The PDK used here is IHP SG13G2 with a modified .lib file: the timing, capacitance and power values were changed, while the .lef, .gds and wire RC files are unchanged. All results below are for the modified .lib, and differ from what the original PDK gives.

<file path="src/rtl/mips_cpu_muldiv_pkg.sv">
// Shared types for the iterative multiply/divide unit.
package mips_cpu_muldiv_pkg;

  // Operation codes; 6 and 7 are reserved and ignored by the unit.
  typedef enum logic [2:0] {
    MULT  = 3'd0,
    MULTU = 3'd1,
    DIV   = 3'd2,
    DIVU  = 3'd3,
    MTHI  = 3'd4,
    MTLO  = 3'd5
  } muldiv_op_t;

  // Sequencer states.
  typedef enum logic [1:0] {
    IDLE = 2'd0,
    RUN  = 2'd1,
    FIX  = 2'd2
  } muldiv_state_t;

  // True for the four iterative operations (MULT, MULTU, DIV, DIVU).
  function automatic logic is_iter_op(input logic [2:0] op);
    return (op[2] == 1'b0);
  endfunction

endpackage

</file>
<file path="src/rtl/mips_cpu_muldiv_step.sv">
// One iteration of the shared multiply/divide datapath.
// Multiply: acc = {partial product, remaining multiplier bits}, shifted right.
// Divide:   acc = {partial remainder, dividend bits / quotient bits}, shifted left.
module mips_cpu_muldiv_step #(
  parameter int WIDTH = 32
) (
  input  logic [2*WIDTH-1:0] acc,
  input  logic [WIDTH-1:0]   operand,
  input  logic               is_div,
  output logic [2*WIDTH-1:0] acc_next
);

  logic [WIDTH-1:0] addend;
  logic [WIDTH:0]   add_sum;
  logic [WIDTH:0]   rem_shift;
  logic [WIDTH:0]   diff;

  // Shift-add for multiply, restoring shift-subtract for divide.
  always_comb begin
    addend    = acc[0] ? operand : '0;
    add_sum   = {1'b0, acc[2*WIDTH-1:WIDTH]} + {1'b0, addend};
    rem_shift = {acc[2*WIDTH-1:WIDTH], acc[WIDTH-1]};
    diff      = rem_shift - {1'b0, operand};
    if (!is_div) begin
      // Carry out of the add lands in the top bit after the right shift.
      acc_next = {add_sum, acc[WIDTH-1:1]};
    end else if (!diff[WIDTH]) begin
      // Divisor fits: keep the difference, shift in quotient bit 1.
      acc_next = {diff[WIDTH-1:0], acc[WIDTH-2:0], 1'b1};
    end else begin
      // Divisor does not fit: restore (keep shifted remainder), quotient bit 0.
      acc_next = {rem_shift[WIDTH-1:0], acc[WIDTH-2:0], 1'b0};
    end
  end

endmodule

</file>
<file path="src/rtl/mips_cpu_muldiv_unit.sv">
// Iterative multiply/divide unit with architectural HI/LO registers.
// Handshake: a request is taken when start=1 in a cycle where busy=0;
// busy stays high while the iterative operation runs, and done pulses for
// one cycle once hi/lo carry the result. Requests while busy are dropped.
module mips_cpu_muldiv_unit
  import mips_cpu_muldiv_pkg::*;
#(
  parameter int WIDTH = 32
) (
  input  logic                clk,
  input  logic                reset,
  input  logic                start,
  input  logic [2:0]          op,
  input  logic [WIDTH-1:0]    a,
  input  logic [WIDTH-1:0]    b,
  output logic                busy,
  output logic                done,
  output logic [WIDTH-1:0]    hi,
  output logic [WIDTH-1:0]    lo,
  output muldiv_state_t       dbg_state
);

  localparam int CNT_W = $clog2(WIDTH + 1);

  muldiv_state_t      state_q, state_d;
  logic [CNT_W-1:0]   cnt_q;
  logic [2*WIDTH-1:0] acc_q;
  logic [2*WIDTH-1:0] acc_next;
  logic [WIDTH-1:0]   opnd_q;
  logic               is_div_q;
  logic               neg_lo_q;
  logic               neg_hi_q;
  logic               dz_q;
  logic               done_q;

  logic               accept;
  logic               load;
  logic               op_signed;
  logic               op_div;
  logic               op_dz;
  logic [WIDTH-1:0]   src_a;
  logic [WIDTH-1:0]   src_b;
  logic [2*WIDTH-1:0] prod_fix;
  logic [WIDTH-1:0]   res_hi;
  logic [WIDTH-1:0]   res_lo;

  // Requests are taken whenever no iteration is in flight, including the
  // FIX cycle, so a back-to-back request is never lost.
  assign accept    = start && (state_q != RUN);
  assign load      = accept && is_iter_op(op);
  assign busy      = (state_q == RUN);
  assign done      = done_q;
  assign dbg_state = state_q;

  // Operand conditioning: magnitudes for signed ops, raw values otherwise.
  always_comb begin
    op_signed = ~op[0];
    op_div    = op[1];
    op_dz     = op_div && (b == '0);
    src_a     = (op_signed && a[WIDTH-1]) ? -a : a;
    src_b     = (op_signed && b[WIDTH-1]) ? -b : b;
  end

  // Sequencer state register.
  always_ff @(posedge clk) begin
    if (reset) state_q <= IDLE;
    else       state_q <= state_d;
  end

  // Next-state logic.
  always_comb begin
    state_d = state_q;
    case (state_q)
      IDLE:    if (load) state_d = RUN;
      RUN:     if (cnt_q == CNT_W'(1)) state_d = FIX;
      FIX:     state_d = load ? RUN : IDLE;
      default: state_d = IDLE;
    endcase
  end

  mips_cpu_muldiv_step #(.WIDTH(WIDTH)) u_step (
    .acc      (acc_q),
    .operand  (opnd_q),
    .is_div   (is_div_q),
    .acc_next (acc_next)
  );

  // Operand capture on accept, one datapath step per cycle while running.
  always_ff @(posedge clk) begin
    if (reset) begin
      cnt_q    <= '0;
      acc_q    <= '0;
      opnd_q   <= '0;
      is_div_q <= 1'b0;
      neg_lo_q <= 1'b0;
      neg_hi_q <= 1'b0;
      dz_q     <= 1'b0;
    end else if (load) begin
      cnt_q    <= CNT_W'(WIDTH);
      is_div_q <= op_div;
      neg_lo_q <= op_signed && (a[WIDTH-1] ^ b[WIDTH-1]);
      neg_hi_q <= op_signed && a[WIDTH-1];
      dz_q     <= op_dz;
      if (op_div) begin
        acc_q  <= {{WIDTH{1'b0}}, src_a};
        // A zero divisor frees the operand register to keep the raw
        // dividend, which is what hi must return in that case.
        opnd_q <= op_dz ? a : src_b;
      end else begin
        acc_q  <= {{WIDTH{1'b0}}, src_b};
        opnd_q <= src_a;
      end
    end else if (state_q == RUN) begin
      acc_q <= acc_next;
      cnt_q <= cnt_q - CNT_W'(1);
    end
  end

  // Sign correction and special cases for the final result.
  always_comb begin
    prod_fix = neg_lo_q ? -acc_q : acc_q;
    if (dz_q) begin
      res_hi = opnd_q;
      res_lo = '1;
    end else if (is_div_q) begin
      res_hi = neg_hi_q ? -acc_q[2*WIDTH-1:WIDTH] : acc_q[2*WIDTH-1:WIDTH];
      res_lo = neg_lo_q ? -acc_q[WIDTH-1:0] : acc_q[WIDTH-1:0];
    end else begin
      res_hi = prod_fix[2*WIDTH-1:WIDTH];
      res_lo = prod_fix[WIDTH-1:0];
    end
  end

  // HI/LO registers: result write in FIX, then MTHI/MTLO in program order.
  always_ff @(posedge clk) begin
    if (reset) begin
      hi     <= '0;
      lo     <= '0;
      done_q <= 1'b0;
    end else begin
      done_q <= (state_q == FIX);
      if (state_q == FIX) begin
        hi <= res_hi;
        lo <= res_lo;
      end
      if (accept && (op == MTHI)) hi <= a;
      if (accept && (op == MTLO)) lo <= a;
    end
  end

endmodule

</file>
<file path="config.mk">
export PLATFORM = ihp-sg13g2
export DESIGN_NAME = mips_cpu_muldiv_unit
export DESIGN_NICKNAME = d
export VERILOG_FILES = /design/src/rtl/mips_cpu_muldiv_pkg.sv /design/src/rtl/mips_cpu_muldiv_step.sv /design/src/rtl/mips_cpu_muldiv_unit.sv
export SDC_FILE = /design/constraint.sdc
export NUM_CORES = 1
export LEC_CHECK = 0
export BUFFER_PORTS_ARGS = -buffer_cell sg13g2_buf_2
export CAP_MARGIN = 15
export CORE_ASPECT_RATIO = 0.8
export CORE_MARGIN = 25
export CORE_UTILIZATION = 50
export CTS_CLUSTER_DIAMETER = 50
export DETAILED_ROUTE_END_ITERATION = 10
export LIB_FILES = /design/modified/sg13g2_stdcell_typ_1p20V_25C.lib
export PLACE_DENSITY = 0.7
export SLEW_MARGIN = 30
export SYNTH_ARGS = -nofsm -noshare
export SYNTH_HDL_FRONTEND = slang
export SYNTH_SLANG_ARGS = --single-unit
</file>
<file path="constraint.sdc">
create_clock -name clk -period 2.8 [get_ports clk]
set_input_delay 0.42 -clock clk [delete_from_list [all_inputs] [get_ports clk]]
set_output_delay 0.42 -clock clk [all_outputs]
set_load 0.05 [all_outputs]
</file>
<file path="ihp-sg13g2_excerpts/config.mk">
# Excerpt of ihp-sg13g2/config.mk
# A value set with ?= is a default, which the design's own settings replace.
export DONT_USE_CELLS += \
sg13g2_lgcp_1 \
sg13g2_sighold \
sg13g2_slgcp_1 \
sg13g2_dfrbp_2
export CORE_MARGIN ?= 17.5
export PLACE_DENSITY ?= 0.65
export MIN_ROUTING_LAYER    ?= Metal2
export MAX_ROUTING_LAYER    ?= Metal5
</file>
<file path="ihp-sg13g2_excerpts/tech.lef">
# Excerpt of ihp-sg13g2/lef/sg13g2_tech.lef
LAYER Metal2
  TYPE ROUTING ;
  DIRECTION VERTICAL ;
  PITCH 0.48 ;
  WIDTH 0.20 ;
END Metal2
LAYER Metal3
  TYPE ROUTING ;
  DIRECTION HORIZONTAL ;
  PITCH 0.42 ;
  WIDTH 0.20 ;
END Metal3
LAYER Metal4
  TYPE ROUTING ;
  DIRECTION VERTICAL ;
  PITCH 0.48 ;
  WIDTH 0.20 ;
END Metal4
LAYER Metal5
  TYPE ROUTING ;
  DIRECTION HORIZONTAL ;
  PITCH 0.42 ;
  WIDTH 0.20 ;
END Metal5
# Excerpt of ihp-sg13g2/lef/sg13g2_stdcell.lef
SITE CoreSite
  CLASS CORE ;
  SIZE 0.48 BY 3.78 ;
END CoreSite
</file>
<file path="ihp-sg13g2_excerpts/setRC.tcl">
# Excerpt of ihp-sg13g2/setRC.tcl
# kohm/um and pF/um, for estimates until the routed wires are extracted.
set_layer_rc -layer Metal2 -resistance 2.53519E-03 -capacitance 1.69121E-04
set_layer_rc -layer Metal3 -resistance 1.54329E-03 -capacitance 1.82832E-04
set_layer_rc -layer Metal4 -resistance 6.31424E-04 -capacitance 1.66454E-04
set_layer_rc -layer Metal5 -resistance 6.84051E-04 -capacitance 8.57431E-05
set_wire_rc -signal -resistance 2.07259E-03 -capacitance 1.73072E-04
set_wire_rc -clock -resistance 2.48603E-03 -capacitance 1.44812E-04
</file>
<file path="ihp-sg13g2_excerpts/modified/cells.lib">
/* modified .lib (not the original values) */
/* Excerpt of the modified library that the flow read. Cells: for some kinds of gate, the type with
   the most total area after synthesis of the first run. It also covers part of the worst setup path
   after layout of the first run. Some of that path's arcs have their delay table, with only the
   index points near the path's slews and loads. Of an arc's conditions, only those that set its
   delay on the path are kept. The other tables are samples, cut to their first index points.
   Everything else is left out. */
/* /design/modified/sg13g2_stdcell_typ_1p20V_25C.lib (modified) */
library (sg13g2_stdcell_typ_1p20V_25C) {
  delay_model : table_lookup;
  capacitive_load_unit (1,pf);
  leakage_power_unit : "1pW";
  time_unit : "1ns";
  voltage_unit : "1V";
  nom_voltage : 1.2;
  power_lut_template (POWER_7x7ds1) {
    variable_1 : input_transition_time;
    variable_2 : total_output_net_capacitance;
  }
  lu_table_template (TIMING_DELAY_7x7ds1) {
    variable_1 : input_net_transition;
    variable_2 : total_output_net_capacitance;
  }
  power_lut_template (passive_POWER_7x1ds1) {
    variable_1 : input_transition_time;
  }
  cell (sg13g2_a21oi_1) {
    area : 9.072;
    cell_leakage_power : 328.549;
    pin (Y) {
      direction : "output";
      function : "!((A1*A2)+B1)";
      max_capacitance : 0.3;
      internal_power () {
        related_pin : "B1";
        rise_power (POWER_7x7ds1) {
          index_1 ("0.0186, 0.0966, 0.174");
          index_2 ("0.001, 0.0234");
          values ( \
            "0.00176382, 0.00211574", \
            "0.00171707, 0.00192001", \
            "0.00183819, 0.0018598" \
          );
        }
      }
    }
    pin (A1) {
      direction : "input";
      capacitance : 0.00367698;
    }
    pin (A2) {
      direction : "input";
      capacitance : 0.00372038;
    }
    pin (B1) {
      direction : "input";
      capacitance : 0.00351151;
    }
  }
  cell (sg13g2_a221oi_1) {
    area : 14.5152;
    pin (Y) {
      direction : "output";
      function : "!((A1*A2)+(B1*B2)+C1)";
      max_capacitance : 0.3;
      timing () {
        related_pin : "A1";
        timing_sense : negative_unate;
        timing_type : combinational;
        when : "(A2 * !B1 * !B2 * !C1)";
        cell_fall (TIMING_DELAY_7x7ds1) {
          index_1 ("0.0186, 0.0966");
          index_2 ("0.001, 0.0234, 0.039");
          values ( \
            "0.0389965, 0.115065, 0.164877", \
            "0.0664473, 0.147077, 0.197015" \
          );
        }
      }
    }
    pin (A1) {
      direction : "input";
      capacitance : 0.00361919;
    }
    pin (A2) {
      direction : "input";
      capacitance : 0.00366301;
    }
    pin (B1) {
      direction : "input";
      capacitance : 0.00356793;
    }
    pin (B2) {
      direction : "input";
      capacitance : 0.00368512;
    }
    pin (C1) {
      direction : "input";
      capacitance : 0.0034842;
    }
  }
  cell (sg13g2_and2_1) {
    area : 9.072;
    cell_leakage_power : 187.15;
    pin (X) {
      direction : "output";
      function : "(A*B)";
      max_capacitance : 0.3;
    }
    pin (A) {
      direction : "input";
      capacitance : 0.00254256;
    }
    pin (B) {
      direction : "input";
      capacitance : 0.00253612;
    }
  }
  cell (sg13g2_and4_1) {
    area : 14.5152;
    pin (X) {
      direction : "output";
      function : "(A*B*C*D)";
      max_capacitance : 0.3;
      timing () {
        related_pin : "A";
        timing_sense : positive_unate;
        timing_type : combinational;
        cell_rise (TIMING_DELAY_7x7ds1) {
          index_1 ("0.0186, 0.0966, 0.174, 0.3294");
          index_2 ("0.001, 0.0234");
          values ( \
            "0.0967155, 0.167152", \
            "0.122281, 0.193301", \
            "0.143161, 0.214961", \
            "0.174685, 0.248197" \
          );
        }
      }
    }
    pin (A) {
      direction : "input";
      capacitance : 0.00236977;
    }
    pin (B) {
      direction : "input";
      capacitance : 0.00249579;
    }
    pin (C) {
      direction : "input";
      capacitance : 0.00249119;
    }
    pin (D) {
      direction : "input";
      capacitance : 0.00249915;
    }
  }
  cell (sg13g2_buf_1) {
    area : 7.2576;
    cell_leakage_power : 146.722;
    pin (X) {
      direction : "output";
      function : "A";
      max_capacitance : 0.3;
      timing () {
        related_pin : "A";
        timing_sense : positive_unate;
        timing_type : combinational;
        cell_rise (TIMING_DELAY_7x7ds1) {
          index_1 ("0.0186, 0.0966, 0.174, 0.3294, 0.6408");
          index_2 ("0.001, 0.0234, 0.039");
          values ( \
            "0.0397607, 0.092252, 0.127113", \
            "0.0663794, 0.119382, 0.1543", \
            "0.0830304, 0.136623, 0.171474", \
            "0.106326, 0.162163, 0.196949", \
            "0.137645, 0.199206, 0.233694" \
          );
        }
      }
    }
    pin (A) {
      direction : "input";
      capacitance : 0.00187861;
    }
  }
  cell (sg13g2_dfrbpq_1) {
    area : 48.9888;
    cell_leakage_power : 913.824;
    pin (Q) {
      direction : "output";
      function : "IQ";
      max_capacitance : 0.3;
      timing () {
        related_pin : "CLK";
        timing_sense : non_unate;
        timing_type : rising_edge;
        cell_rise (TIMING_DELAY_7x7ds1) {
          index_1 ("0.0186, 0.0966");
          index_2 ("0.0234, 0.039");
          values ( \
            "0.161736, 0.193357", \
            "0.189582, 0.221288" \
          );
        }
      }
    }
    pin (CLK) {
      direction : "input";
      capacitance : 0.00271429;
      internal_power () {
        rise_power (passive_POWER_7x1ds1) {
          index_1 ("0.0186, 0.0966");
          values ( \
            "0.00817463, 0.00788877" \
          );
        }
      }
    }
    pin (D) {
      direction : "input";
      capacitance : 0.00139123;
    }
    pin (RESET_B) {
      direction : "input";
      capacitance : 0.00498493;
    }
    ff (IQ,IQN) {
      clear : "RESET_B'";
      clocked_on : "CLK";
      next_state : "D";
    }
  }
  cell (sg13g2_inv_1) {
    area : 5.4432;
    cell_leakage_power : 166.958;
    pin (Y) {
      direction : "output";
      function : "!(A)";
      max_capacitance : 0.3;
      timing () {
        related_pin : "A";
        timing_sense : negative_unate;
        timing_type : combinational;
        cell_fall (TIMING_DELAY_7x7ds1) {
          index_1 ("0.0186, 0.0966, 0.174");
          index_2 ("0.001, 0.0234");
          values ( \
            "0.0200826, 0.0728697", \
            "0.040081, 0.119028", \
            "0.0509109, 0.153414" \
          );
        }
      }
    }
    pin (A) {
      direction : "input";
      capacitance : 0.00246601;
    }
  }
  cell (sg13g2_mux2_1) {
    area : 18.144;
    cell_leakage_power : 418.776;
    pin (X) {
      direction : "output";
      function : "(!S*A0)+(S*A1)";
      max_capacitance : 0.3;
      timing () {
        related_pin : "A0";
        timing_sense : positive_unate;
        timing_type : combinational;
        cell_rise (TIMING_DELAY_7x7ds1) {
          index_1 ("0.0186, 0.0966, 0.174");
          index_2 ("0.001, 0.0234");
          values ( \
            "0.0536561, 0.101618", \
            "0.0777754, 0.125964", \
            "0.0941884, 0.142983" \
          );
        }
      }
    }
    pin (A0) {
      direction : "input";
      capacitance : 0.00322544;
    }
    pin (A1) {
      direction : "input";
      capacitance : 0.00334615;
    }
    pin (S) {
      direction : "input";
      capacitance : 0.00585836;
    }
  }
  cell (sg13g2_nand2_1) {
    area : 7.2576;
    cell_leakage_power : 176.303;
    pin (Y) {
      direction : "output";
      function : "!(A*B)";
      max_capacitance : 0.3;
    }
    pin (A) {
      direction : "input";
      capacitance : 0.00297251;
    }
    pin (B) {
      direction : "input";
      capacitance : 0.00306746;
    }
  }
  cell (sg13g2_nand4_1) {
    area : 10.8864;
    pin (Y) {
      direction : "output";
      function : "!(A*B*C*D)";
      max_capacitance : 0.3;
      timing () {
        related_pin : "B";
        timing_sense : negative_unate;
        timing_type : combinational;
        cell_fall (TIMING_DELAY_7x7ds1) {
          index_1 ("0.3294, 0.6408");
          index_2 ("0.001, 0.0234");
          values ( \
            "0.12653, 0.326477", \
            "0.159889, 0.408057" \
          );
        }
      }
    }
    pin (A) {
      direction : "input";
      capacitance : 0.00295716;
    }
    pin (B) {
      direction : "input";
      capacitance : 0.00310065;
    }
    pin (C) {
      direction : "input";
      capacitance : 0.00311994;
    }
    pin (D) {
      direction : "input";
      capacitance : 0.00308932;
    }
  }
  cell (sg13g2_nor2_1) {
    area : 7.2576;
    cell_leakage_power : 147.604;
    pin (Y) {
      direction : "output";
      function : "!(A+B)";
      max_capacitance : 0.3;
    }
    pin (A) {
      direction : "input";
      capacitance : 0.00258458;
    }
    pin (B) {
      direction : "input";
      capacitance : 0.0024812;
    }
  }
  cell (sg13g2_nor3_1) {
    area : 9.072;
    pin (Y) {
      direction : "output";
      function : "!(A+B+C)";
      max_capacitance : 0.3;
      timing () {
        related_pin : "B";
        timing_sense : negative_unate;
        timing_type : combinational;
        cell_rise (TIMING_DELAY_7x7ds1) {
          index_1 ("0.0186, 0.0966, 0.174");
          index_2 ("0.0234, 0.039, 0.0648");
          values ( \
            "0.189115, 0.28485, 0.442501", \
            "0.209226, 0.305218, 0.463372", \
            "0.227593, 0.323642, 0.482074" \
          );
        }
      }
    }
    pin (A) {
      direction : "input";
      capacitance : 0.00255933;
    }
    pin (B) {
      direction : "input";
      capacitance : 0.00256892;
    }
    pin (C) {
      direction : "input";
      capacitance : 0.00246395;
    }
  }
  cell (sg13g2_o21ai_1) {
    area : 9.072;
    cell_leakage_power : 170.964;
    pin (Y) {
      direction : "output";
      function : "!((A1+A2)*B1)";
      max_capacitance : 0.3;
      timing () {
        related_pin : "A2";
        timing_sense : negative_unate;
        timing_type : combinational;
        cell_rise (TIMING_DELAY_7x7ds1) {
          index_1 ("0.0186, 0.0966");
          index_2 ("0.001, 0.0234");
          values ( \
            "0.0380145, 0.140637", \
            "0.0571333, 0.163795" \
          );
        }
      }
      internal_power () {
        related_pin : "B1";
        rise_power (POWER_7x7ds1) {
          index_1 ("0.0186, 0.0966");
          index_2 ("0.001, 0.0234, 0.039");
          values ( \
            "0.00205411, 0.00267701, 0.00266777", \
            "0.00186809, 0.00239073, 0.002438" \
          );
        }
      }
    }
    pin (A1) {
      direction : "input";
      capacitance : 0.00367499;
    }
    pin (A2) {
      direction : "input";
      capacitance : 0.00364125;
    }
    pin (B1) {
      direction : "input";
      capacitance : 0.0034985;
    }
  }
  cell (sg13g2_or2_1) {
    area : 9.072;
    cell_leakage_power : 243.577;
    pin (X) {
      direction : "output";
      function : "(A+B)";
      max_capacitance : 0.3;
      timing () {
        related_pin : "A";
        timing_sense : positive_unate;
        timing_type : combinational;
        cell_rise (TIMING_DELAY_7x7ds1) {
          index_1 ("0.0186, 0.0966");
          index_2 ("0.001, 0.0234, 0.039");
          values ( \
            "0.0462207, 0.10032, 0.135935", \
            "0.0766949, 0.131223, 0.166881" \
          );
        }
      }
    }
    pin (A) {
      direction : "input";
      capacitance : 0.00202437;
    }
    pin (B) {
      direction : "input";
      capacitance : 0.00188364;
    }
  }
  cell (sg13g2_tiehi) {
    area : 7.2576;
    cell_leakage_power : 102.196;
    pin (L_HI) {
      direction : "output";
      function : "1";
    }
  }
  cell (sg13g2_xnor2_1) {
    area : 14.5152;
    cell_leakage_power : 397.325;
    pin (Y) {
      direction : "output";
      function : "!(A^B)";
      max_capacitance : 0.3;
    }
    pin (A) {
      direction : "input";
      capacitance : 0.0053407;
    }
    pin (B) {
      direction : "input";
      capacitance : 0.00483389;
    }
  }
  cell (sg13g2_xor2_1) {
    area : 14.5152;
    pin (X) {
      direction : "output";
      function : "(A^B)";
      max_capacitance : 0.3;
      timing () {
        related_pin : "A";
        timing_sense : non_unate;
        timing_type : combinational;
        cell_fall (TIMING_DELAY_7x7ds1) {
          index_1 ("0.0186, 0.0966");
          index_2 ("0.001, 0.0234, 0.039");
          values ( \
            "0.039384, 0.12367, 0.180712", \
            "0.065241, 0.156961, 0.214377" \
          );
        }
      }
    }
    pin (A) {
      direction : "input";
      capacitance : 0.00545801;
    }
    pin (B) {
      direction : "input";
      capacitance : 0.00487883;
    }
  }
}
</file>
(results with the modified .lib)
# Word-level counts from Yosys, hierarchy flattened
# Cells that the tools add are included.
[word_totals]
register_bits = 173
[op_classes]
reduce_logical = 15
muxes = 27
n_bitwise = 3
addsub = 8
n_eq_ne = 8
[ops]
columns = ["cell", "n"]
rows = [
  ["$mux W32", 16],
  ["$mux W64", 5],
  ["$neg A32 Y32", 4],
  ["$neg A64 Y64", 1],
  ["$add A32 B32 Y33", 1],
  ["$sub A33 B32 Y33", 1],
  ["$logic_not A32 Y1", 1],
  ["$mux W6", 2],
  ["$logic_and A1 B1 Y1", 8],
  ["$eq A3 B3 Y1 const B", 2],
  ["$eq A6 B1 Y1 const B", 1],
  ["$pmux W2 S3", 1],
  ["$reduce_bool A2 Y1", 3],
  ["$sub A6 B1 Y6 const B", 1],
  ["$mux W2", 2],
  ["$ne A2 B1 Y1 const B", 2],
  ["$eq A2 B1 Y1 const B", 1],
  ["$eq A2 B2 Y1 const B", 1],
  ["$logic_not A2 Y1", 1],
  ["$ne A2 B2 Y1 const B", 1],
  ["$not A1 Y1", 2],
  ["$reduce_and A2 Y1", 1],
  ["$reduce_or A2 Y1", 1],
  ["$mux W1", 1],
  ["$xor A1 B1 Y1", 1],
]

# Depth between registers and ports, before layout
# Gate-level depths: netlist of the first run.
[depth]
depth_word = 6
mapped_depth = 20
mapped_depth_nobuf = 13

# Modules after synthesis
# From an unflattened synthesis of the first run, not the netlist that was laid out.
[unflattened]
hier_cells = 2624
area_unflattened_um2 = 32567.2
[by_module_without_submodules]
columns = ["mod", "cells_per_inst", "instances", "area_each_um2"]
rows = [
  ["mips_cpu_muldiv_unit", 1655, 1, 22507.1],
  ["mips_cpu_muldiv_step", 969, 1, 10060.2],
]

# Worst setup path before layout of the first run
# Ideal clock, no wire load.
[synth_path]
path_kind = "in2reg"
startpoint = "in b[1]"
endpoint = "reg opnd_q[22]"
path_stages = 18
n_path_buf = 6
arrival_ns = 1.996
setup_time_ns = 0.084
required_time_ns = 2.716
setup_slack_ns = 0.720
cell_sequence = "buf_4 or4_1 buf_4 nor4_2 nand4_1 nor4_2 nand3b_1 buf_4 or4_1 buf_4 nor3_2 nand3b_1 nor3_2 buf_8 buf_16 a21oi_2 a221oi_1 a21o_1"
[synth_via]
elab_chain_cells = 4
[synth_rtl]
columns = ["item", "line_no", "text"]
rows = [
  ["start, declared", "mips_cpu_muldiv_unit.sv:15", "input logic [WIDTH-1:0] b,"],
  ["$neg A32 Y32 or $logic_not A32 Y1 (tied branches)", "mips_cpu_muldiv_unit.sv:61, mips_cpu_muldiv_unit.sv:59", ""],
  ["$mux W32 or $logic_and A1 B1 Y1 (tied branches)", "mips_cpu_muldiv_unit.sv:61, mips_cpu_muldiv_unit.sv:59", ""],
  ["$mux W32 (*)", "mips_cpu_muldiv_unit.sv:108", "opnd_q <= op_dz ? a : src_b;"],
  ["$mux W32 (*)", "mips_cpu_muldiv_unit.sv:104", "if (op_div) begin"],
  ["end signal, assigned", "mips_cpu_muldiv_unit.sv:108", ""],
  ["end signal, assigned", "mips_cpu_muldiv_unit.sv:111", "opnd_q <= src_a;"],
  ["end, declared", "mips_cpu_muldiv_unit.sv:29", "logic [WIDTH-1:0] opnd_q;"],
]
# Mark *: on every way between the ends. The rest lies on a longest branch, timed or not.
# A chain may end at the register's enable or synchronous reset.

# Worst setup path after layout of the first run
[layout_path]
startpoint = "reg opnd_q[22]"
endpoint = "reg acc_q[40]"
[layout_via]
elab_chain_cells = 5
[layout_rtl]
columns = ["item", "line_no", "text"]
rows = [
  ["$sub A33 B32 Y33", "mips_cpu_muldiv_step.sv:23", "diff = rem_shift - {1'b0, operand};"],
  ["$mux W64", "mips_cpu_muldiv_step.sv:27", "end else if (!diff[WIDTH]) begin"],
  ["$mux W64", "mips_cpu_muldiv_step.sv:24", "if (!is_div) begin"],
  ["$mux W64", "mips_cpu_muldiv_unit.sv:113", "end else if (state_q == RUN) begin"],
  ["$mux W64", "mips_cpu_muldiv_unit.sv:98", "end else if (load) begin"],
  ["end signal, assigned", "mips_cpu_muldiv_unit.sv:105", "acc_q <= {{WIDTH{1'b0}}, src_a};"],
  ["end signal, assigned", "mips_cpu_muldiv_unit.sv:110", "acc_q <= {{WIDTH{1'b0}}, src_b};"],
  ["end signal, assigned", "mips_cpu_muldiv_unit.sv:114", "acc_q <= acc_next;"],
  ["end, declared", "mips_cpu_muldiv_unit.sv:27", "logic [2*WIDTH-1:0] acc_q;"],
]
# No other way between the ends. The select of a mux whose other input is x is not followed.

# The excerpt's cells in the synthesized netlist of the first run
[synth_cells_by_type]
columns = ["cell", "n", "area_um2"]
rows = [
  ["dfrbpq_1", 173, 8475.1],
  ["a21oi_1", 279, 2531.1],
  ["o21ai_1", 273, 2476.7],
  ["buf_1", 325, 2358.7],
  ["xnor2_1", 153, 2220.8],
  ["nand2_1", 260, 1887.0],
  ["nor2_1", 245, 1778.1],
  ["xor2_1", 81, 1175.7],
  ["a221oi_1", 60, 870.9],
  ["mux2_1", 31, 562.5],
  ["nor3_1", 57, 517.1],
  ["inv_1", 71, 386.5],
  ["or2_1", 34, 308.4],
  ["nand4_1", 24, 261.3],
  ["and2_1", 24, 217.7],
  ["and4_1", 12, 174.2],
  ["tiehi", 1, 7.3],
  ["other types (19)", 466, 5054.3],
  ["all cells", 2569, 31263.3],
]

# Worst setup path after layout of the first run, arc by arc
# With extracted wires. A load is pins plus wire; the timer also models wire resistance, so a delay can differ from the table's value at that load.
[layout_launch]
path_kind = "reg2reg"
launch_clock_arrival_ns = 0.2117
[layout_arcs]
columns = ["cell", "pins", "edges", "input_wire_delay_ns", "in_slew_ns", "fanout", "output_load_pF", "arc_delay_ns"]
rows = [
  ["dfrbpq_1", "CLK->Q", "rise->rise", 0.0000, 0.0171, 5, 0.0366, 0.1871],
  ["buf_1", "A->X", "rise->rise", 0.0016, 0.1123, 5, 0.0264, 0.1294],
  ["xor2_1", "A->X", "rise->fall", 0.0003, 0.0913, 1, 0.0039, 0.0753],
  ["nor4_1", "A->Y", "fall->rise", 0.0000, 0.0540, 2, 0.0086, 0.1527],
  ["and4_1", "A->X", "rise->rise", 0.0001, 0.1380, 2, 0.0109, 0.1648],
  ["inv_1", "A->Y", "rise->fall", 0.0002, 0.0581, 2, 0.0079, 0.0505],
  ["and3_1", "C->X", "fall->fall", 0.0001, 0.0371, 1, 0.0044, 0.0740],
  ["a221oi_1", "C1->Y", "fall->rise", 0.0000, 0.0221, 6, 0.0363, 0.2452],
  ["nand4_1", "B->Y", "rise->fall", 0.0009, 0.3808, 2, 0.0098, 0.2137],
  ["nand4_1", "B->Y", "fall->rise", 0.0001, 0.1592, 2, 0.0078, 0.0900],
  ["a221oi_1", "A1->Y", "rise->fall", 0.0000, 0.0661, 2, 0.0079, 0.0800],
  ["nor3_1", "B->Y", "fall->rise", 0.0001, 0.0726, 6, 0.0454, 0.3369],
  ["buf_1", "A->X", "rise->rise", 0.0021, 0.4080, 4, 0.0157, 0.1518],
  ["buf_1", "A->X", "rise->rise", 0.0001, 0.0632, 6, 0.0367, 0.1366],
  ["nor2_1", "A->Y", "rise->fall", 0.0016, 0.1240, 1, 0.0058, 0.0516],
  ["xnor2_1", "B->Y", "fall->fall", 0.0000, 0.0329, 1, 0.0042, 0.0809],
  ["o21ai_1", "A2->Y", "fall->rise", 0.0000, 0.0475, 1, 0.0056, 0.0667],
]
[layout_path_end]
arrival_ns = 2.5065
required_time_ns = 2.9180
setup_slack_ns = 0.4115

(results with the modified .lib)
==> results of run 1 <==
[per-layer routing]
layer	global-route usage (%)	wire, um
Metal2	27.8	40400
Metal3	21.4	41400
Metal4	0.480	5340
Metal5	0.396	1030
[cell type report]
cell class | instances | area, um^2 | share of cell area, %
Inverter | 72 | 394 | 1.12
Tie cell | 173 | 1260 | 3.57
Multi-Input combinational cell | 1953 | 19500 | 55.4
Clock buffer | 62 | 2410 | 6.86
Timing Repair Buffer | 398 | 3150 | 8.95
Sequential cell | 173 | 8480 | 24.1
[state kept, by name, indices dropped and copies added, names as in the netlist, 2 cells and up]
signal	count
acc_q	64
hi	32
cnt_q	6
opnd_q	32
dbg_state	2
lo	32
[through the flow]
step | instance area (um^2) | util, % | hold WS (ns)
global placement | 32700 | 53.6 | 0.208
detailed placement | 32700 | 53.6 | 0.212
finish | 35200 | 57.5 | 0.213
global route | 35200 | 57.5 | 0.225
floorplan | 32500 | - | 0.215
CTS | 35200 | 57.5 | 0.215
[how the worst max path moves through the flow]
stage	end	slack [ns]	cells after the start
after floorplan	opnd_q[22]	0.72	18
after global placement	opnd_q[9]	0.37	15
after detailed placement	opnd_q[1]	0.29	16
after CTS	acc_q[39]	0.44	14
after global routing	acc_q[40]	0.19	16
final	acc_q[40]	0.41	16
[critical path, cell delays in order (launching register included)]
cell	delay, ns
dfrbpq_1	0.19
buf_1	0.13
xor2_1	0.08
nor4_1	0.15
and4_1	0.16
inv_1	0.05
and3_1	0.07
a221oi_1	0.25
nand4_1	0.21
nand4_1	0.09
a221oi_1	0.08
nor3_1	0.34
buf_1	0.15
buf_1	0.14
nor2_1	0.05
xnor2_1	0.08
o21ai_1	0.07
[placed cells by master, fill, tap and decap left out, types with 40 or more instances in the layout]
cell type / n
a22oi_1: 65
xor2_1: 81
nand2b_1: 76
a221oi_1: 60
inv_1: 71
dfrbpq_1: 173
nor2_1: 245
nor2b_1: 42
a21o_1: 40
nand2_1: 260
buf_2: 142
o21ai_1: 273
tiehi: 173
nor3_1: 57
xnor2_1: 153
buf_16: 49
buf_1: 256
a21oi_1: 279
nand3_1: 86
[cells by family after synthesis]
group,after synthesis,synth area share (%)
AND/OR/NAND/NOR,969,26.8
AO/OA/AOI/OAI,719,22.8
XOR/XNOR,234,10.9
multiplexers,31,1.80
flip-flops,173,27.1
buffers and inverters,442,10.6
other,1,0.0232
[power by group]
group	switching (mW)	total [mW]	internal, mW
registers	0.106	2.70	2.59
clock network	0.980	3.85	2.87
logic	0.811	1.26	0.445
total	1.90	7.80	5.90
==> metrics.md, run 1 <==
| Metric | Value |
|---|---|
| Die Ht | `274 um` |
| Synth unique cells | `36` |
| Worst clock skew | `about 0.013 ns` |
| Pins Over Slew Limit | `0` |
| DP Worst Slack | `0.287 ns` |
| Core region area | `~0.06 mm^2` |
| Power Density | `around 220 mW/mm^2` |
| Sequential element share of the synthesized area | `27.1%` |
| Post-CTS setup buffer count | `0` |
| Worst skew pair latency | `approximately 0.22 ns` |
| Initial DRC count | `~1400` |
| Failing checks | `fanout limit` |
| DRC viols | `0` |
| Top-count cell post-synth | `buf_1` |
| Post-DP HPWL | `between 70000 and 80000 um` |
| GRT Resource Usage Total | `about an eighth` |
| Initial antenna violation count | `0` |
| Crit Path Class | `flop to flop` |
| Critical Path Source Type | `flop` |
| Final-stage net count | `slightly below 3000` |
| RePlAce Congestion | `approximately 0.57` |
| Fillers | `3506` |
| Yosys warning count | `1` |
| R2R depth | `16` |
| CTS-repair resized insts | `0` |
| Reg-to-Reg End | `acc_q[40]` |
| Port Buf Inserts | `approximately 140` |
| Die Area | `around 0.09 mm^2` |
| Max Cap Viol | `0` |
| Antenna cells | `0` |
| Crit share post-route | `a little under nine tenths` |
| H-tree levels | `5` |
| Cell Count Post-Placement | `2769` |
| Worst path required time | `2.92 ns` |
| Min cycle time layout | `2.39 ns` |
| Hold Crit Class | `flop to flop` |
| Detailed Routing Iterations Pass 1 | `5` |
| Clk slew on worst S/H paths | `0.02 ns` |
| Ys flop type | `dfrbpq_1` |
| Via-to-Cell Ratio | `roughly 6.7` |
| Hold endpoint | `lo[6]` |
| FMAX | `around 0.42 GHz` |
| Area leader, netlist | `dfrbpq_1` |
| Antenna Nets Post-Route | `0` |
| Arrival time at the worst endpoint | `~2.5 ns` |
| Worst Hold Depth | `2` |
| Setup crit end kind | `flop` |
| LEAKAGE | `3170 nW` |
| Number of global-route vias before repair | `~18000` |
| Setup ws final | `0.412 ns` |
| Cts hold-fix bufs | `0` |
| Worst setup startpoint | `opnd_q[22]` |
| Largest net degree at the start of global routing | `17` |
| CTS tree | `done` |
| TritonCTS Buffers | `between 40 and 50` |
| FF+latch count, synth | `around 170` |
| Gate Count Post-Synth | `2569` |
| Via count | `about 19000` |
| Register-to-register setup slack | `0.41 ns` |
| First-pass GRT wire length | `approximately 130000 um` |
| Post-Syn Area per Cell | `12.2 um^2` |
| Layout cell share with drive strength beyond 1 | `around 7.8%` |
| CP max FO | `6` |
| Peak VDD IR | `around 5.4 mV` |
| Non-filler cells, final | `~2800` |
| Hold path start | `lo[6]` |
| Setup Viol. Count Final | `0` |
| Top cells by count, synth | `buf_1 (325), a21oi_1 (279), o21ai_1 (273)` |
| Total Wirelength | `between 80000 and 90000 um` |
| Total power draw | `approximately 7.8 mW` |
| Top cells by area, synth | `dfrbpq_1 (27%), a21oi_1 (8.1%), o21ai_1 (7.9%)` |
| Slew HR | `81.9%` |
| Clk sinks | `173` |
| Routed WL per cell | `31.1 um` |
| Synth top area share | `around 27%` |
| Num tapcells | `0` |
| Sum Neg Setup Slack | `0 ns` |
| Max-fanout violation count | `1` |
| Mapped cell area | `roughly 0.031 mm^2` |
| Unrepaired setup endpoints after global routing | `no` |
| Ports | `between 100 and 150` |
| Hold Violations, Final | `0` |
| GRT overflow | `0` |
| Die X | `roughly 330 um` |
| Initial core utilization | `roughly 51%` |
| Launching point of the worst reg2reg path | `opnd_q[22]` |
| Area grow syn2layout | `12.4%` |
| Row cnt | `58` |
| Root Driver | `buf_16` |
| Worst-Margin Slew | `0.454 ns` |
| Clock tree buffer depth | `3` |
| Status | `complete, but fails checks` |
(Power assumes the default switching activity.)
==> inputs of run 2 (changes only) <==
Clock period 2.8 ns to 2.71 ns, I/O delays scaled along.
(results with the modified .lib)
==> run 2 against run 1 <==
Effect of this change: the run still ends with fanout limit unresolved; die area did not move; final area is essentially flat; clock-buffer cell count is the same; sequential share of layout area about the same; largest cell class unchanged; highest routed layer unchanged.
==> metrics.md, run 2 (synthesized netlist as in run 1, its figures left out) <==
| Metric | Value |
|---|---|
| Critical Path Source Type | `primary input` |
| Delay of the slowest cell on the worst path | `0.24 ns (-0.10 ns)` |
| Die Ht | `274 um (unchanged)` |
| First-pass GRT wire length | `131000 um (-0.41%)` |
| Max reg flops | `64 (unchanged)` |
| Gate power share | `16.1% (about the same)` |
| Internal power component | `6.10 mW (+3.3%)` |
| Unrepaired setup endpoints after global routing | `no` |
| LEAKAGE | `3170 nW (about the same)` |
| Status | `complete, but fails checks` |
| Crit share post-route | `87.7%` |
| Hold Crit Class | `flop to flop` |
| Metal4 GRT Util | `0.489% (+0.0093 points)` |
| Hold path start | `lo[2]` |
| R2R depth | `16 (unchanged)` |
| Clk slew on worst S/H paths | `0.02 ns (about the same)` |
| Pins Over Slew Limit | `0 (unchanged)` |
| H-tree levels | `5 (unchanged)` |
| Register share of total power | `34.6% (about the same)` |
| DRC viols | `0 (unchanged)` |
| Top delay family on crit path | `simple AND/OR/NAND/NOR gates` |
| Via count | `18900 (-0.12%)` |
| Final-stage net count | `2894 (+0.14%)` |
| CP bufs+invs | `3 (-1)` |
| Die X | `330 um (unchanged)` |
| Reg-to-Reg End | `acc_q[39]` |
| CTS-repair resized insts | `0 (unchanged)` |
| Detailed Routing Iterations Pass 1 | `5 (unchanged)` |
| GRT Metal2 Usage | `27.8% (+0.033 points)` |
| Via-to-Cell Ratio | `6.67 (-0.26%)` |
| Routed Metal3 length | `42000 um (+1.5%)` |
| WL Metal2 | `39500 um (-2.1%)` |
| Worst Hold Depth | `2 (unchanged)` |
| Setup Viol. Count Final | `0 (unchanged)` |
| FMAX | `roughly 0.42 GHz` |
| Arrival time at the worst endpoint | `2.50 ns (about the same)` |
| RePlAce Congestion | `0.574 (about the same)` |
| Worst path required time | `2.83 ns (-0.09 ns)` |
| Peak VDD IR | `10.5 mV (+95%)` |
| Area grow syn2layout | `12.5% (about the same)` |
| Antenna cells | `0 (unchanged)` |
| Routed WL per cell | `31.1 um (about the same)` |
| Final core occ | `57.5% (about the same)` |
| CP max FO | `8 (+2)` |
| Post-CTS setup buffer count | `0 (unchanged)` |
| Crit-path cells | `buf_2 -> or4_1 -> nor4_2 -> nand4_1 -> nor4_2 -> nand3b_1 -> or4_1 -> nor3_2 -> nand3b_1 -> nor3_2 -> buf_2 -> buf_1 -> nand2_1 -> nand3_1 -> o21ai_1 -> o21ai_1` |
| Max Cap Viol | `0 (unchanged)` |
| Ports | `138 (unchanged)` |
| Core region area | `0.0611 mm^2 (unchanged)` |
| Row cnt | `58 (unchanged)` |
| Initial antenna violation count | `0 (unchanged)` |
| Die Area | `0.0902 mm^2 (unchanged)` |
| Initial core utilization | `51.1% (unchanged)` |
| Layout cell share with drive strength beyond 1 | `7.72% (-0.082 points)` |
| Crit Path Class | `primary input to flop` |
| Hold Violations, Final | `0 (unchanged)` |
| Initial DRC count | `1388 (-2.8%)` |
| Max-fanout violation count | `1 (unchanged)` |
| Largest net degree at the start of global routing | `17 (unchanged)` |
| Clk sinks | `173 (unchanged)` |
| GRT overflow | `0 (unchanged)` |
| Worst-Margin Slew | `0.506 ns (+0.0521 ns)` |
| Worst skew pair latency | `0.22 ns (about the same)` |
| TritonCTS Buffers | `49 (unchanged)` |
| DP Worst Slack | `0.207 ns (-0.0801 ns)` |
| Metal3 usage | `21.5% (+0.056 points)` |
| Total Wirelength | `88200 um (about the same)` |
| Register-to-register setup slack | `0.41 ns (about the same)` |
| Clk pwr share | `49.3% (about the same)` |
| Min cycle time layout | `2.38 ns` |
| Largest Register | `acc_q` |
| Sw frac | `24.2% (-0.11 points)` |
| Critical path's slowest cell | `or4_1` |
| Number of global-route vias before repair | `18200 (-1.4%)` |
| CTS tree | `done` |
| Slew HR | `79.8% (-2.1 points)` |
| Antenna Nets Post-Route | `0 (unchanged)` |
| Most common cell after layout, fill and taps aside | `a21oi_1` |
| Clock tree buffer depth | `3 (unchanged)` |
| Setup ws final | `0.333 ns (-0.0788 ns)` |
| Most Used Layer, Global Route | `Metal2` |
| Power Density | `229 mW/mm^2 (+3.1%)` |
| NetSw | `1.95 mW (+2.7%)` |
| GRT Resource Usage Total | `12.4% (-0.018 points)` |
| Sum Neg Setup Slack | `0 ns (unchanged)` |
| Most frequent cells in the layout | `a21oi_1 (279), o21ai_1 (273), buf_1 (262)` |
| Length of routed Metal4 wiring | `6070 um (+14%)` |
| Worst clock skew | `0.0147 ns (+0.00139 ns)` |
| Num tapcells | `0 (unchanged)` |
| Hold endpoint | `lo[2]` |
| Post-DP HPWL | `71500 um (-0.27%)` |
| Cts hold-fix bufs | `0 (unchanged)` |
| Port Buf Inserts | `137 (unchanged)` |
| Root Driver | `buf_16` |
| Launching point of the worst reg2reg path | `opnd_q[1]` |
| Failing checks | `fanout limit` |
| Setup crit end kind | `flop` |
## run 2: area by class of cell
type                    count  area, um^2
flip-flops and latches    173        8480
tie cells                 173        1260
inverters                  72         394
fillers                  3494       26000
repair buffers            402        3170
clock buffers              62        2410
multi-input cells        1953       19500
## run 2: worst min-delay path: cells and delay by family, from the launching register on
| kind | cells | cell delay [ns] |
|---|---|---|
| and+or+nand+nor | 1 | 0.02 |
| AOI/OAI and AO/OA | 1 | 0.05 |
| DFF | 1 | 0.12 |
## run 2: per-layer routing
| layer | vias up | share of wire (%) |
|---|---|---|
| Metal5 | - | 0.66 |
| Metal1 | 9159 | - |
| Metal2 | 8798 | 45 |
| Metal4 | 40 | 6.9 |
| Metal3 | 901 | 48 |
## run 2: per-stage QoR
stage	std cells	power (mW)	hold slack [ns]	instance area, um^2
global route	2835	8.28	0.226	35200
CTS	2835	8.01	0.213	35200
floorplan	2741	3.72	0.215	32500
detailed placement	2773	4.05	0.209	32800
global placement	2773	4.03	0.209	32800
finish	2835	8.05	0.212	35200
## run 2: worst max path at each step
| stage | startpoint | endpoint | slack, ns | cells past startpoint |
|---|---|---|---|---|
| CTS | opnd_q[1] | acc_q[39] | 0.38 | 16 |
| finish | b[0] | opnd_q[1] | 0.33 | 16 |
| global route | opnd_q[1] | acc_q[39] | 0.18 | 16 |
| detailed placement | b[0] | opnd_q[7] | 0.21 | 15 |
| global placement | b[0] | opnd_q[9] | 0.33 | 15 |
| floorplan | b[1] | opnd_q[22] | 0.64 | 18 |
## run 2: power by group through the flow
stage / combinational [mW] / clock (mW) / sequential [mW]
after CTS: 1.26 / 3.97 / 2.78
after global routing: 1.40 / 4.08 / 2.80
after floorplan: 0.982 / 0 / 2.74
final: 1.29 / 3.97 / 2.79
after detailed placement: 1.25 / 0 / 2.80
after global placement: 1.23 / 0 / 2.79
